`src/rtl/core_pkg.sv`:
```
// Shared pipeline-control types: operand-select encoding and the per-stage
// record that forward_ctrl shadows for EX, MEM and WB.
package core_pkg;

  // Record fields are sized to the widest register index the core uses.
  localparam int unsigned RA_W = 5;

  typedef enum logic [1:0] {
    FWD_RF  = 2'b00,
    FWD_WB  = 2'b01,
    FWD_MEM = 2'b10
  } fwd_sel_e;

  typedef struct packed {
    logic            valid;
    logic [RA_W-1:0] rs1;
    logic [RA_W-1:0] rs2;
    logic            rs1used;
    logic            rs2used;
    logic [RA_W-1:0] rd;
    logic            regwrite;
    logic            memread;
  } stage_rec_t;

  localparam stage_rec_t BUBBLE = '0;

endpackage

```
`src/rtl/fwd_match.sv`:
```
// Compares one stage record's destination against one source index; hit when
// that stage will write the register the source reads.
module fwd_match
  import core_pkg::*;
#(
  parameter bit X0_ZERO = 1'b1
) (
  input  logic            valid_i,
  input  logic            regwrite_i,
  input  logic [RA_W-1:0] rd_i,
  input  logic [RA_W-1:0] src_i,
  input  logic            src_used_i,
  output logic            hit_o
);

  logic x0_block;

  assign x0_block = X0_ZERO && (src_i == '0);
  assign hit_o    = valid_i && regwrite_i && src_used_i && (rd_i == src_i) && !x0_block;

endmodule

```
`src/rtl/forward_ctrl.sv`:
```
// Forwarding-select and load-use stall generator; shadows the EX/MEM/WB
// register fields and advances them alongside the datapath pipeline.
module forward_ctrl
  import core_pkg::*;
#(
  parameter int unsigned REG_ADDR_W = 5,
  parameter bit          X0_ZERO    = 1'b1,
  parameter int unsigned CNT_W      = 16
) (
  input  logic                  Clk,
  input  logic                  Reset,
  input  logic [REG_ADDR_W-1:0] IdRs1,
  input  logic [REG_ADDR_W-1:0] IdRs2,
  input  logic                  IdRs1Used,
  input  logic                  IdRs2Used,
  input  logic [REG_ADDR_W-1:0] IdRd,
  input  logic                  IdRegWrite,
  input  logic                  IdMemRead,
  input  logic                  Flush,
  output logic [1:0]            ForwardA,
  output logic [1:0]            ForwardB,
  output logic                  Stall,
  output logic [CNT_W-1:0]      StallCount
);

  stage_rec_t ex_q, ex_d, mem_q, wb_q, id_rec;
  logic [CNT_W-1:0] cnt_q, cnt_d;
  logic mem_a_hit, mem_b_hit, wb_a_hit, wb_b_hit, ld_a_hit, ld_b_hit;
  logic stall;
  fwd_sel_e fwd_a, fwd_b;

  always_comb begin
    id_rec          = BUBBLE;
    id_rec.valid    = 1'b1;
    id_rec.rs1      = RA_W'(IdRs1);
    id_rec.rs2      = RA_W'(IdRs2);
    id_rec.rs1used  = IdRs1Used;
    id_rec.rs2used  = IdRs2Used;
    id_rec.rd       = RA_W'(IdRd);
    id_rec.regwrite = IdRegWrite;
    id_rec.memread  = IdMemRead;
  end

  fwd_match #(.X0_ZERO(X0_ZERO)) u_mem_a (
    .valid_i(mem_q.valid), .regwrite_i(mem_q.regwrite), .rd_i(mem_q.rd),
    .src_i(ex_q.rs1), .src_used_i(ex_q.rs1used), .hit_o(mem_a_hit)
  );
  fwd_match #(.X0_ZERO(X0_ZERO)) u_mem_b (
    .valid_i(mem_q.valid), .regwrite_i(mem_q.regwrite), .rd_i(mem_q.rd),
    .src_i(ex_q.rs2), .src_used_i(ex_q.rs2used), .hit_o(mem_b_hit)
  );
  fwd_match #(.X0_ZERO(X0_ZERO)) u_wb_a (
    .valid_i(wb_q.valid), .regwrite_i(wb_q.regwrite), .rd_i(wb_q.rd),
    .src_i(ex_q.rs1), .src_used_i(ex_q.rs1used), .hit_o(wb_a_hit)
  );
  fwd_match #(.X0_ZERO(X0_ZERO)) u_wb_b (
    .valid_i(wb_q.valid), .regwrite_i(wb_q.regwrite), .rd_i(wb_q.rd),
    .src_i(ex_q.rs2), .src_used_i(ex_q.rs2used), .hit_o(wb_b_hit)
  );

  // Load-use: the same compare, with EX as producer and the ID sources as readers.
  fwd_match #(.X0_ZERO(X0_ZERO)) u_ld_a (
    .valid_i(ex_q.valid), .regwrite_i(ex_q.regwrite), .rd_i(ex_q.rd),
    .src_i(id_rec.rs1), .src_used_i(id_rec.rs1used), .hit_o(ld_a_hit)
  );
  fwd_match #(.X0_ZERO(X0_ZERO)) u_ld_b (
    .valid_i(ex_q.valid), .regwrite_i(ex_q.regwrite), .rd_i(ex_q.rd),
    .src_i(id_rec.rs2), .src_used_i(id_rec.rs2used), .hit_o(ld_b_hit)
  );

  assign stall = ex_q.memread && (ld_a_hit || ld_b_hit);

  always_comb begin
    fwd_a = FWD_RF;
    fwd_b = FWD_RF;
    if (mem_a_hit && !mem_q.memread) fwd_a = FWD_MEM;
    else if (wb_a_hit)               fwd_a = FWD_WB;
    if (mem_b_hit && !mem_q.memread) fwd_b = FWD_MEM;
    else if (wb_b_hit)               fwd_b = FWD_WB;
  end

  always_comb begin
    ex_d  = (Flush || stall) ? BUBBLE : id_rec;
    cnt_d = cnt_q;
    if (stall && (cnt_q != '1)) cnt_d = cnt_q + 1'b1;
  end

  always_ff @(posedge Clk or posedge Reset) begin
    if (Reset) begin
      ex_q  <= BUBBLE;
      mem_q <= BUBBLE;
      wb_q  <= BUBBLE;
      cnt_q <= '0;
    end else begin
      ex_q  <= ex_d;
      mem_q <= ex_q;
      wb_q  <= mem_q;
      cnt_q <= cnt_d;
    end
  end

  // Source fields travel with MEM/WB for symmetry but only rd/regwrite are consumed there.
  logic unused_fields;
  assign unused_fields = ^{mem_q.rs1, mem_q.rs2, mem_q.rs1used, mem_q.rs2used,
                           wb_q.rs1, wb_q.rs2, wb_q.rs1used, wb_q.rs2used, wb_q.memread};

  assign ForwardA   = fwd_a;
  assign ForwardB   = fwd_b;
  assign Stall      = stall;
  assign StallCount = cnt_q;

endmodule

```
`config.mk`:
```
export PLATFORM = ihp-sg13g2
export DESIGN_NAME = forward_ctrl
export DESIGN_NICKNAME = d
export VERILOG_FILES = /design/src/rtl/core_pkg.sv /design/src/rtl/fwd_match.sv /design/src/rtl/forward_ctrl.sv
export SDC_FILE = /design/constraint.sdc
export NUM_CORES = 1
export LEC_CHECK = 0
export ABC_AREA = 0
export BUFFER_PORTS_ARGS = -buffer_cell sg13g2_buf_2
export CAP_MARGIN = 20
export CELL_PAD_IN_SITES_DETAIL_PLACEMENT = 0
export CELL_PAD_IN_SITES_GLOBAL_PLACEMENT = 1
export CORE_MARGIN = 17
export CORE_UTILIZATION = 30
export CTS_BUF_LIST = sg13g2_buf_4
export DETAILED_ROUTE_END_ITERATION = 10
export PLACE_DENSITY_LB_ADDON = 0.1
export SYNTH_ARGS = -nofsm -noshare
export SYNTH_HDL_FRONTEND = slang
export SYNTH_SLANG_ARGS = --single-unit
```
`constraint.sdc`:
```
create_clock -name Clk -period 1.78 [get_ports Clk]
set_input_delay 0.178 -clock Clk [delete_from_list [all_inputs] [get_ports Clk]]
set_output_delay 0.178 -clock Clk [all_outputs]
set_load 0.01 [all_outputs]
```
# Yosys cells after proc, flatten, opt, wreduce, memory -nomap -nowiden
# Cells that the tools add are included.
[op_classes] n_addsub=1 n_eq_ne=7 n_reduce_logical=36 n_mux=5
[ops] op="equality test 5 bit" n=6
[ops] op="logical AND 1 bit" n=25
[ops] op="logical NOT 5 bit" n=4
[ops] op="two-way mux 20 bit" n=1
[ops] op="adder 16 x 1 -> 16 bit, second input constant" n=1
[ops] op="inequality test 16 bit, second input constant" n=1
[ops] op="logical NOT 1 bit" n=5
[ops] op="two-way mux 2 bit" n=2
[ops] op="logical OR 1 bit" n=2
[ops] op="two-way mux 1 bit" n=2
[word_totals] out_inout_bits=21 register_bits=51 elab_cells=65

# Logic depth before layout (Yosys ltp)
# Gate-level depths: netlist of run 1.
[logic_depth] word_depth=8 depth_mapped=8

# By module
# From an unflattened synthesis of run 1, not the netlist that was laid out.
[hier_totals] hier_cells=201 area_unflattened_um2=4155.0
[modules_own_cells] module="forward_ctrl" area_each_um2=3316.7 instances=1 cells_per_inst=135
[modules_own_cells] module="fwd_match" area_each_um2=139.7 instances=6 cells_per_inst=11

# Worst setup path after synthesis of run 1
# No wires, ideal clock.
[synth_path] kind="register to register" startpoint="reg cnt_q[0] (netlist: StallCount[0])" endpoint="reg cnt_q[2] (netlist: StallCount[2])" synth_period_minus_slack_ps=1235 stages_incl_launch_ff=9 t_arrival_ps=1109 setup_ps=126 slack_ps=545 n_path_buf=2 path_cell_list="dfrbpq_1 and3_1 and4_1 buf_2 and4_1 a21oi_2 buf_8 nand3_1 xnor2_1"
[synth_between] elab_chain_cells=2
[synth_lines] element="from (decl)" line_no="forward_ctrl.sv:27" rtl="logic [CNT_W-1:0] cnt_q, cnt_d;"
[synth_lines] element="from (signal assigned)" line_no="forward_ctrl.sv:98" rtl="cnt_q <= cnt_d;"
[synth_lines] element="branches (longest 2 deep; another with adder 16 x 1 -> 16 bit)"
# Parallel ways; which one is timed is not known.
# A chain may end at the register's enable or synchronous reset.

# Worst setup path in the final report of run 1
[layout_path] startpoint="reg ex_q[3] in the netlist's numbering" endpoint="reg cnt_q[6] (netlist: StallCount[6])"
[layout_between] elab_chain_cells=6
[layout_lines] element="from (decl)" line_no="forward_ctrl.sv:26" rtl="stage_rec_t ex_q, ex_d, mem_q, wb_q, id_rec;"
[layout_lines] element="from (signal assigned)" line_no="forward_ctrl.sv:90" rtl="ex_q <= BUBBLE;"
[layout_lines] element="from (signal assigned)" line_no="forward_ctrl.sv:95" rtl="ex_q <= ex_d;"
[layout_lines] element="equality test 5 bit" line_no="fwd_match.sv:19" rtl="assign hit_o = valid_i && regwrite_i && src_used_i && (rd_i == src_i) && !x0_block;"
[layout_lines] element="logical AND 1 bit (2 in series)" line_no="fwd_match.sv:19"
[layout_lines] element="logical OR 1 bit (*)" line_no="forward_ctrl.sv:71" rtl="assign stall = ex_q.memread && (ld_a_hit || ld_b_hit);"
[layout_lines] element="logical AND 1 bit (*)" line_no="forward_ctrl.sv:71"
[layout_lines] element="logical AND 1 bit (*)" line_no="forward_ctrl.sv:85" rtl="if (stall && (cnt_q != '1)) cnt_d = cnt_q + 1'b1;"
# Every way passes the cells marked *; elsewhere a longest branch is shown, timed or not.

==> metrics.md, run 1 <==
| Metric | Value |
|---|---|
| Worst EP arrival | 1.66 ns |
| Core area | 12500 µm² |
| GPL Wtd Cong | 0.525 |
| CP endpoint | StallCount[6] |
| Layout Area Growth over Synthesis | 14.3% |
| Synth area leaders | dfrbpq_1, xnor2_1, xor2_1 |
| Total leakage power | 519 nW |
| Congestion Overflow GR | 0 |
| Setup_tns | 0 ns |
| Fmax | 0.647 GHz |
| Worst setup startpoint | ex_q[3] |
| Worst path cell trace | xor2_1, nor4_1, nand4_1, a21oi_2, buf_1, nand4_1, xnor2_1 |
| Final Hold Viols | 0 |
| Delay-heaviest family, CP | simple AND/OR/NAND/NOR gates |
| Critical R2R Capture | StallCount[6] |
| Critical R2R Launch | ex_q[3] |
| Post-Synthesis Cells | 177 |
| # Post-CTS Setup Buffers | 0 |
| Clock buffer depth | 2 |
| Initial antenna violation count | 0 |
| CTS Buf Count | 9 |
| IO Port Bufs | 42 |
| CP peak stage delay | 0.25 ns |
| Top cell type's share of synthesized area | 63.2% |
| Worst VDD drop | 0.00465 V |
| Share of layout cells above drive strength 1 | 22.4% |
| Hold Path Depth | 2 |
| Synthesized area | 3960 µm² |
| Final min period | 1.54 ns |
| Crit end category | flip-flop |
| Status | finished, final reports clean |
| N_taps | 0 |
| Largest net degree at the start of global routing | 9 |
| Initial core utilization | 31.6% |
| Final setup viols | 0 |
| DR vias | 1437 |
| Slew HR | 91.0% |
| Seq cells post-synth | 51 |
| Syn Area/Cell | 22.3 µm² |
| FP Rows | 29 |
| Max-fanout violation count | 0 |
| Distinct cell type count after synthesis | 23 |
| Crit path kind | flip-flop to flip-flop |
| Internal Power | 1.83 mW |
| Die width | 149 µm |
| Worst skew pair latency | 0.23 ns |
| Initial DRC count | 59 |
| WL per Instance | 28.6 µm |
| Most numerous cell in the Yosys netlist | dfrbpq_1 |
| Crit path max-delay cell type | nand4_1 |
| PD cells | 474 nW/µm² |
| Vias in the first global route | 1631 |
| Net Sw Frac | 14.7% |
| Root Driver | buf_4 |
| Routed WL | 6900 µm |
| Dpl cell area | 4360 µm² |
| Most frequent CP cell | nand4_1 |
| Synth cell count leaders | dfrbpq_1, xnor2_1, and2_1 |
| # DRC | 0 |
| Final ANT Viol Nets | 0 |
| Worst reg-to-reg setup slack | 0.24 ns |
| HP Class | input pin to flip-flop |
| CTS tree | done |
| Num Clock Sinks | 51 |
| Tightest Pin Transition | 0.226 ns |
| # diodes | 0 |
| Setup crit start kind | flip-flop |
| Final Cycle Share | 86.8% |
| Post-synthesis net count | 199 |
| Largest area contributor in the synthesized netlist | dfrbpq_1 |
| Syn. warnings | 1 |
| # hold bufs at CTS | 0 |
| Drt first pass iters | 4 |
| # IOs | 43 |
| GR Util All Layers | 4.59% |
| Die Ht | 149 µm |
| Post-synthesis sequential area ratio | 63.2% |
| Final HPWL DP | 5510 µm |
| Max-slew violation count | 0 |
| Clk slew on worst S/H paths | 0.05 ns |
| Worst reg-to-reg path cell count | 7 |
| # nets final | 260 |
| Logic gate share of total power | 4.6% |
| CP Depth | 7 |
| Critical path data required time | 1.90 ns |
| Sequential share of power | 74.9% |
| Clk pwr share | 20.5% |
| Max cap viols | 0 |
| DIE AREA | 22100 µm² |
| Vias per cell | 5.96 |
| Final Cell Area | 4520 µm² |
| First-pass GRT wire length | 11000 µm |
| Number of H-tree levels | 3 |
| Net Switching | 0.315 mW |
| CTS resizes | 0 |
| Clock Skews | 0.00380 ns |
| Most common flop cell mapped by yosys | dfrbpq_1 |
| RSZ-0062 raised after global routing | false |
| Buf/Inv on CP | 1 |
| Worst-path fanout max | 8 |
## metrics by stage
step	util (%)	std cells	power, mW	hold slack, ns	setup slack, ns
after CTS	36.1	241	2.17	0.0739	0.243
after detailed placement	34.8	227	1.73	0.196	0.242
after global placement	34.8	227	1.73	0.197	0.246
final	36.1	241	2.14	0.0850	0.235
after floorplan	-	177	1.68	0.193	0.502
after global routing	36.1	241	2.22	0.0538	0.0954
## cell families (layout without fill, tap and decap cells)
group | after synthesis | after routing | share of synthesized area [%]
and+or+nand+nor | 70 | 70 | 17.5
DFF | 51 | 51 | 63.2
buffers and inverters | 6 | 70 | 1.83
xor gates and xnor gates | 42 | 42 | 15.4
AOI/OAI and AO/OA | 8 | 8 | 2.06
## layout make-up
cell class	count	area (µm²)
fill	801	8000
sequential	51	2500
timing repair buffer	53	463
clock buffer	9	131
inverter	3	16.3
multi-input combinational	120	1380
clock inverter	5	27.2
## state kept, by name, indices dropped and copies added, names as in the netlist
name / flops
mem_q: 8
StallCount: 16
wb_q: 7
ex_q: 20
## metal layers
layer | routed length (µm) | global-route usage [%] | vias to the layer above
Metal1 | - | - | 769
Metal2 | 3650 | 11.2 | 668
Metal3 | 3250 | 7.55 | 0
Metal4 | 0 | 0 | 0
Metal5 | 0 | 0 | -
## layout by cell type (no fill, tap or decap)
cell / n
buf_4: 9
inv_1: 8
a21oi_1: 3
nor2_2: 1
o21ai_1: 3
nand2b_1: 2
and2_1: 20
buf_1: 10
xnor2_1: 26
nor2_1: 2
a21oi_2: 1
nand3_1: 8
and4_1: 3
dfrbpq_1: 51
a21o_1: 1
nor3_1: 4
xor2_1: 16
nor4_1: 6
nand4_1: 8
nor2b_1: 1
buf_2: 43
or4_1: 4
and3_1: 3
nand2_1: 8
## how the worst min path moves through the flow
stage	from	endpoint
2_1_floorplan	ex_q[19]	mem_q[19]
3_3_place_gp	ex_q[0]	mem_q[0]
3_5_place_dp	mem_q[1]	wb_q[1]
4_1_cts	IdRd[3]	ex_q[5]
5_1_grt	IdRd[3]	ex_q[5]
6_report	IdRd[3]	ex_q[5]
## worst reg2reg max path, delay by kind of cell, from the launching register on
kind / cells / stage delay, ns
buffers and inverters: 1 / 0.21
AND/OR/NAND/NOR: 3 / 0.57
AO/OA/AOI/OAI: 1 / 0.19
XOR/XNOR: 2 / 0.23
flip-flops: 1 / 0.23
## power groups by stage
stage	Sequential [mW]	Combinational, mW	Clock (mW)
6_report	1.61	0.0981	0.439
4_1_cts	1.61	0.0998	0.461
3_5_place_dp	1.63	0.0995	0
3_3_place_gp	1.63	0.0975	0
5_1_grt	1.61	0.110	0.505
2_1_floorplan	1.62	0.0629	0
No activity file was read; power rests on OpenSTA's default activity.
==> inputs of run 2 (changes only) <==
--- a/config.mk
+++ b/config.mk
@@ -11,7 +11,7 @@
 export CELL_PAD_IN_SITES_DETAIL_PLACEMENT = 0
 export CELL_PAD_IN_SITES_GLOBAL_PLACEMENT = 1
 export CORE_MARGIN = 17
-export CORE_UTILIZATION = 30
+export CORE_UTILIZATION = 40
 export CTS_BUF_LIST = sg13g2_buf_4
 export DETAILED_ROUTE_END_ITERATION = 10
 export PLACE_DENSITY_LB_ADDON = 0.1
==> metrics.md, run 2 (synthesized netlist as in run 1, its figures left out) <==
| Metric | Value |
|---|---|
| Status | finished, final reports clean (unchanged) |
| Hold_ws | 0.0919 ns (was 0.0850 ns) |
| # Post-CTS Setup Buffers | 0 (unchanged) |
| Largest net degree at the start of global routing | 9 (unchanged) |
| Worst VDD drop | 0.00465 V (about the same) |
| Layout fillers | 530 (was 801) |
| Final Hold Viols | 0 (unchanged) |
| # nets final | 259 (was 260) |
| Setup crit start kind | flip-flop (unchanged) |
| Internal Power | 1.83 mW (about the same) |
| Tightest Pin Transition | 0.219 ns (was 0.226 ns) |
| Worst EP arrival | 1.61 ns (was 1.66 ns) |
| DR vias | 1421 (was 1437) |
| CTS tree | done (unchanged) |
| Clock Skews | 0.00390 ns (was 0.00380 ns) |
| Dpl cell area | 4370 µm² (was 4360 µm²) |
| Worst reg-to-reg setup slack | 0.29 ns (was 0.24 ns) |
| Setup_tns | 0 ns (unchanged) |
| Congestion Overflow GR | 0 (unchanged) |
| Setup WS post-layout | 0.285 ns (was 0.235 ns) |
| Worst skew pair latency | 0.23 ns (about the same) |
| Net Sw Frac | 14.2% (was 14.7%) |
| # diodes | 0 (unchanged) |
| Vias in the first global route | 1574 (was 1631) |
| PD cells | 471 nW/µm² (was 474 nW/µm²) |
| Slew HR | 91.3% (was 91.0%) |
| Most frequent cells in the layout | dfrbpq_1, buf_2, xnor2_1 (unchanged) |
| N_taps | 0 (unchanged) |
| Die Ht | 133 µm (was 149 µm) |
| Critical R2R Capture | StallCount[6] (unchanged) |
| Metal3 routed WL | 2850 µm (was 3250 µm) |
| Post-place setup slack | 0.283 ns (was 0.242 ns) |
| CTS resizes | 0 (unchanged) |
| Die width | 133 µm (was 149 µm) |
| Final Non-Filler Cells | 240 (was 241) |
| Num Clock Sinks | 51 (unchanged) |
| Multi-input gate area in the final layout | 1380 µm² (unchanged) |
| Final min period | 1.49 ns (was 1.54 ns) |
| DRT Metal2 WL | 3380 µm (was 3650 µm) |
| IO Port Bufs | 42 (unchanged) |
| Core area | 9340 µm² (was 12500 µm²) |
| Design Power | 2.13 mW (was 2.14 mW) |
| Number of flip-flops in the largest register | 20 (unchanged) |
| Worst hold path startpoint | Flush (was IdRd[3]) |
| # IOs | 43 (unchanged) |
| Max cap viols | 0 (unchanged) |
| CTS Buf Count | 9 (unchanged) |
| Core Util, Final | 48.4% (was 36.1%) |
| Clk pwr share | 20.1% (was 20.5%) |
| Root Driver | buf_4 (unchanged) |
| Share of layout cells above drive strength 1 | 24.6% (was 22.4%) |
| Total leakage power | 326 nW (was 519 nW) |
| Critical path data required time | 1.89 ns (was 1.90 ns) |
| Initial core utilization | 42.3% (was 31.6%) |
| Layout Area Growth over Synthesis | 14.4% (was 14.3%) |
| Critical R2R Launch | ex_q[3] (unchanged) |
| WL per Instance | 26.2 µm (was 28.6 µm) |
| Crit path kind | flip-flop to flip-flop (unchanged) |
| Final ANT Viol Nets | 0 (unchanged) |
| GPL Wtd Cong | 0.504 (was 0.525) |
| # DRC | 0 (unchanged) |
| DIE AREA | 17800 µm² (was 22100 µm²) |
| Metal4 wire length | 55 µm (was 0 µm) |
| Max-fanout violation count | 0 (unchanged) |
| FP Rows | 25 (was 29) |
| Commonest non-fill, non-tap cell in the layout | dfrbpq_1 (unchanged) |
| # hold bufs at CTS | 0 (unchanged) |
| RSZ-0062 raised after global routing | false (unchanged) |
| First-pass GRT wire length | 9860 µm (was 11000 µm) |
| Routed WL | 6280 µm (was 6900 µm) |
| Register area | 2500 µm² (unchanged) |
| Clk slew on worst S/H paths | 0.05 ns (about the same) |
| Logic gate share of total power | 4.6% (about the same) |
| Worst-path fanout max | 8 (unchanged) |
| Number of H-tree levels | 3 (unchanged) |
| GR Util All Layers | 5.13% (was 4.59%) |
| Clock buffer depth | 2 (unchanged) |
| Final Cell Area | 4530 µm² (was 4520 µm²) |
| HP Class | input pin to flip-flop (unchanged) |
| Max-slew violation count | 0 (unchanged) |
| Sequential share of power | 75.3% (was 74.9%) |
| Final setup viols | 0 (unchanged) |
| Fmax | 0.669 GHz (was 0.647 GHz) |
| Crit end category | flip-flop (unchanged) |
| Top reg by flops | ex_q (unchanged) |
| Vias per cell | 5.92 (was 5.96) |
| Final HPWL DP | 5040 µm (was 5510 µm) |
| Hold EP | ex_q[18] (was ex_q[5]) |
| Worst reg-to-reg path cell count | 7 (unchanged) |
| Placed cell count | 226 (was 227) |
| Final Cycle Share | 84.0% (was 86.8%) |
| Drt first pass iters | 5 (was 4) |
| Net Switching | 0.302 mW (was 0.315 mW) |
| Initial DRC count | 39 (was 59) |
| Initial antenna violation count | 0 (unchanged) |
| Hold Path Depth | 2 (unchanged) |
==> run 2: final cells by class <==
type	count	share of cell area (%)
Clock buffer	9	2.89
Clock inverter	5	0.601
Inverter	3	0.361
Multi-Input combinational cell	120	30.6
Sequential cell	51	55.2
Timing Repair Buffer	52	10.4
==> run 2: power groups by stage <==
stage / Combinational, mW / Sequential [mW] / Clock (mW)
5_1_grt: 0.108 / 1.61 / 0.482
2_1_floorplan: 0.0629 / 1.62 / 0
6_report: 0.0974 / 1.61 / 0.428
4_1_cts: 0.0986 / 1.61 / 0.445
3_5_place_dp: 0.0982 / 1.63 / 0
3_3_place_gp: 0.0971 / 1.63 / 0
==> run 2: worst max-delay path: stages (launching register included) <==
cell and delay [ns]:
dfrbpq_1 0.23, xor2_1 0.13, nor4_1 0.17, nand4_1 0.23, a21oi_2 0.19, buf_4 0.17
nand4_1 0.15, xnor2_1 0.12
==> run 2: metal layers <==
metal	global-route usage, %	up-vias	part of all wire, %
Metal2	12.6	643	54
Metal4	0	0	0.88
Metal1	-	768	-
Metal3	8.44	10	45
Metal5	0	-	0
==> run 2: worst max-delay path by stage <==
stage,cells after the start,end,startpoint
finish,7,StallCount[6],ex_q[3]
global route,7,StallCount[6],ex_q[3]
CTS,7,StallCount[6],ex_q[3]
detailed placement,8,StallCount[6],IdRs2[1]
global placement,8,StallCount[6],IdRs2[1]
floorplan,1,StallCount[0],Reset
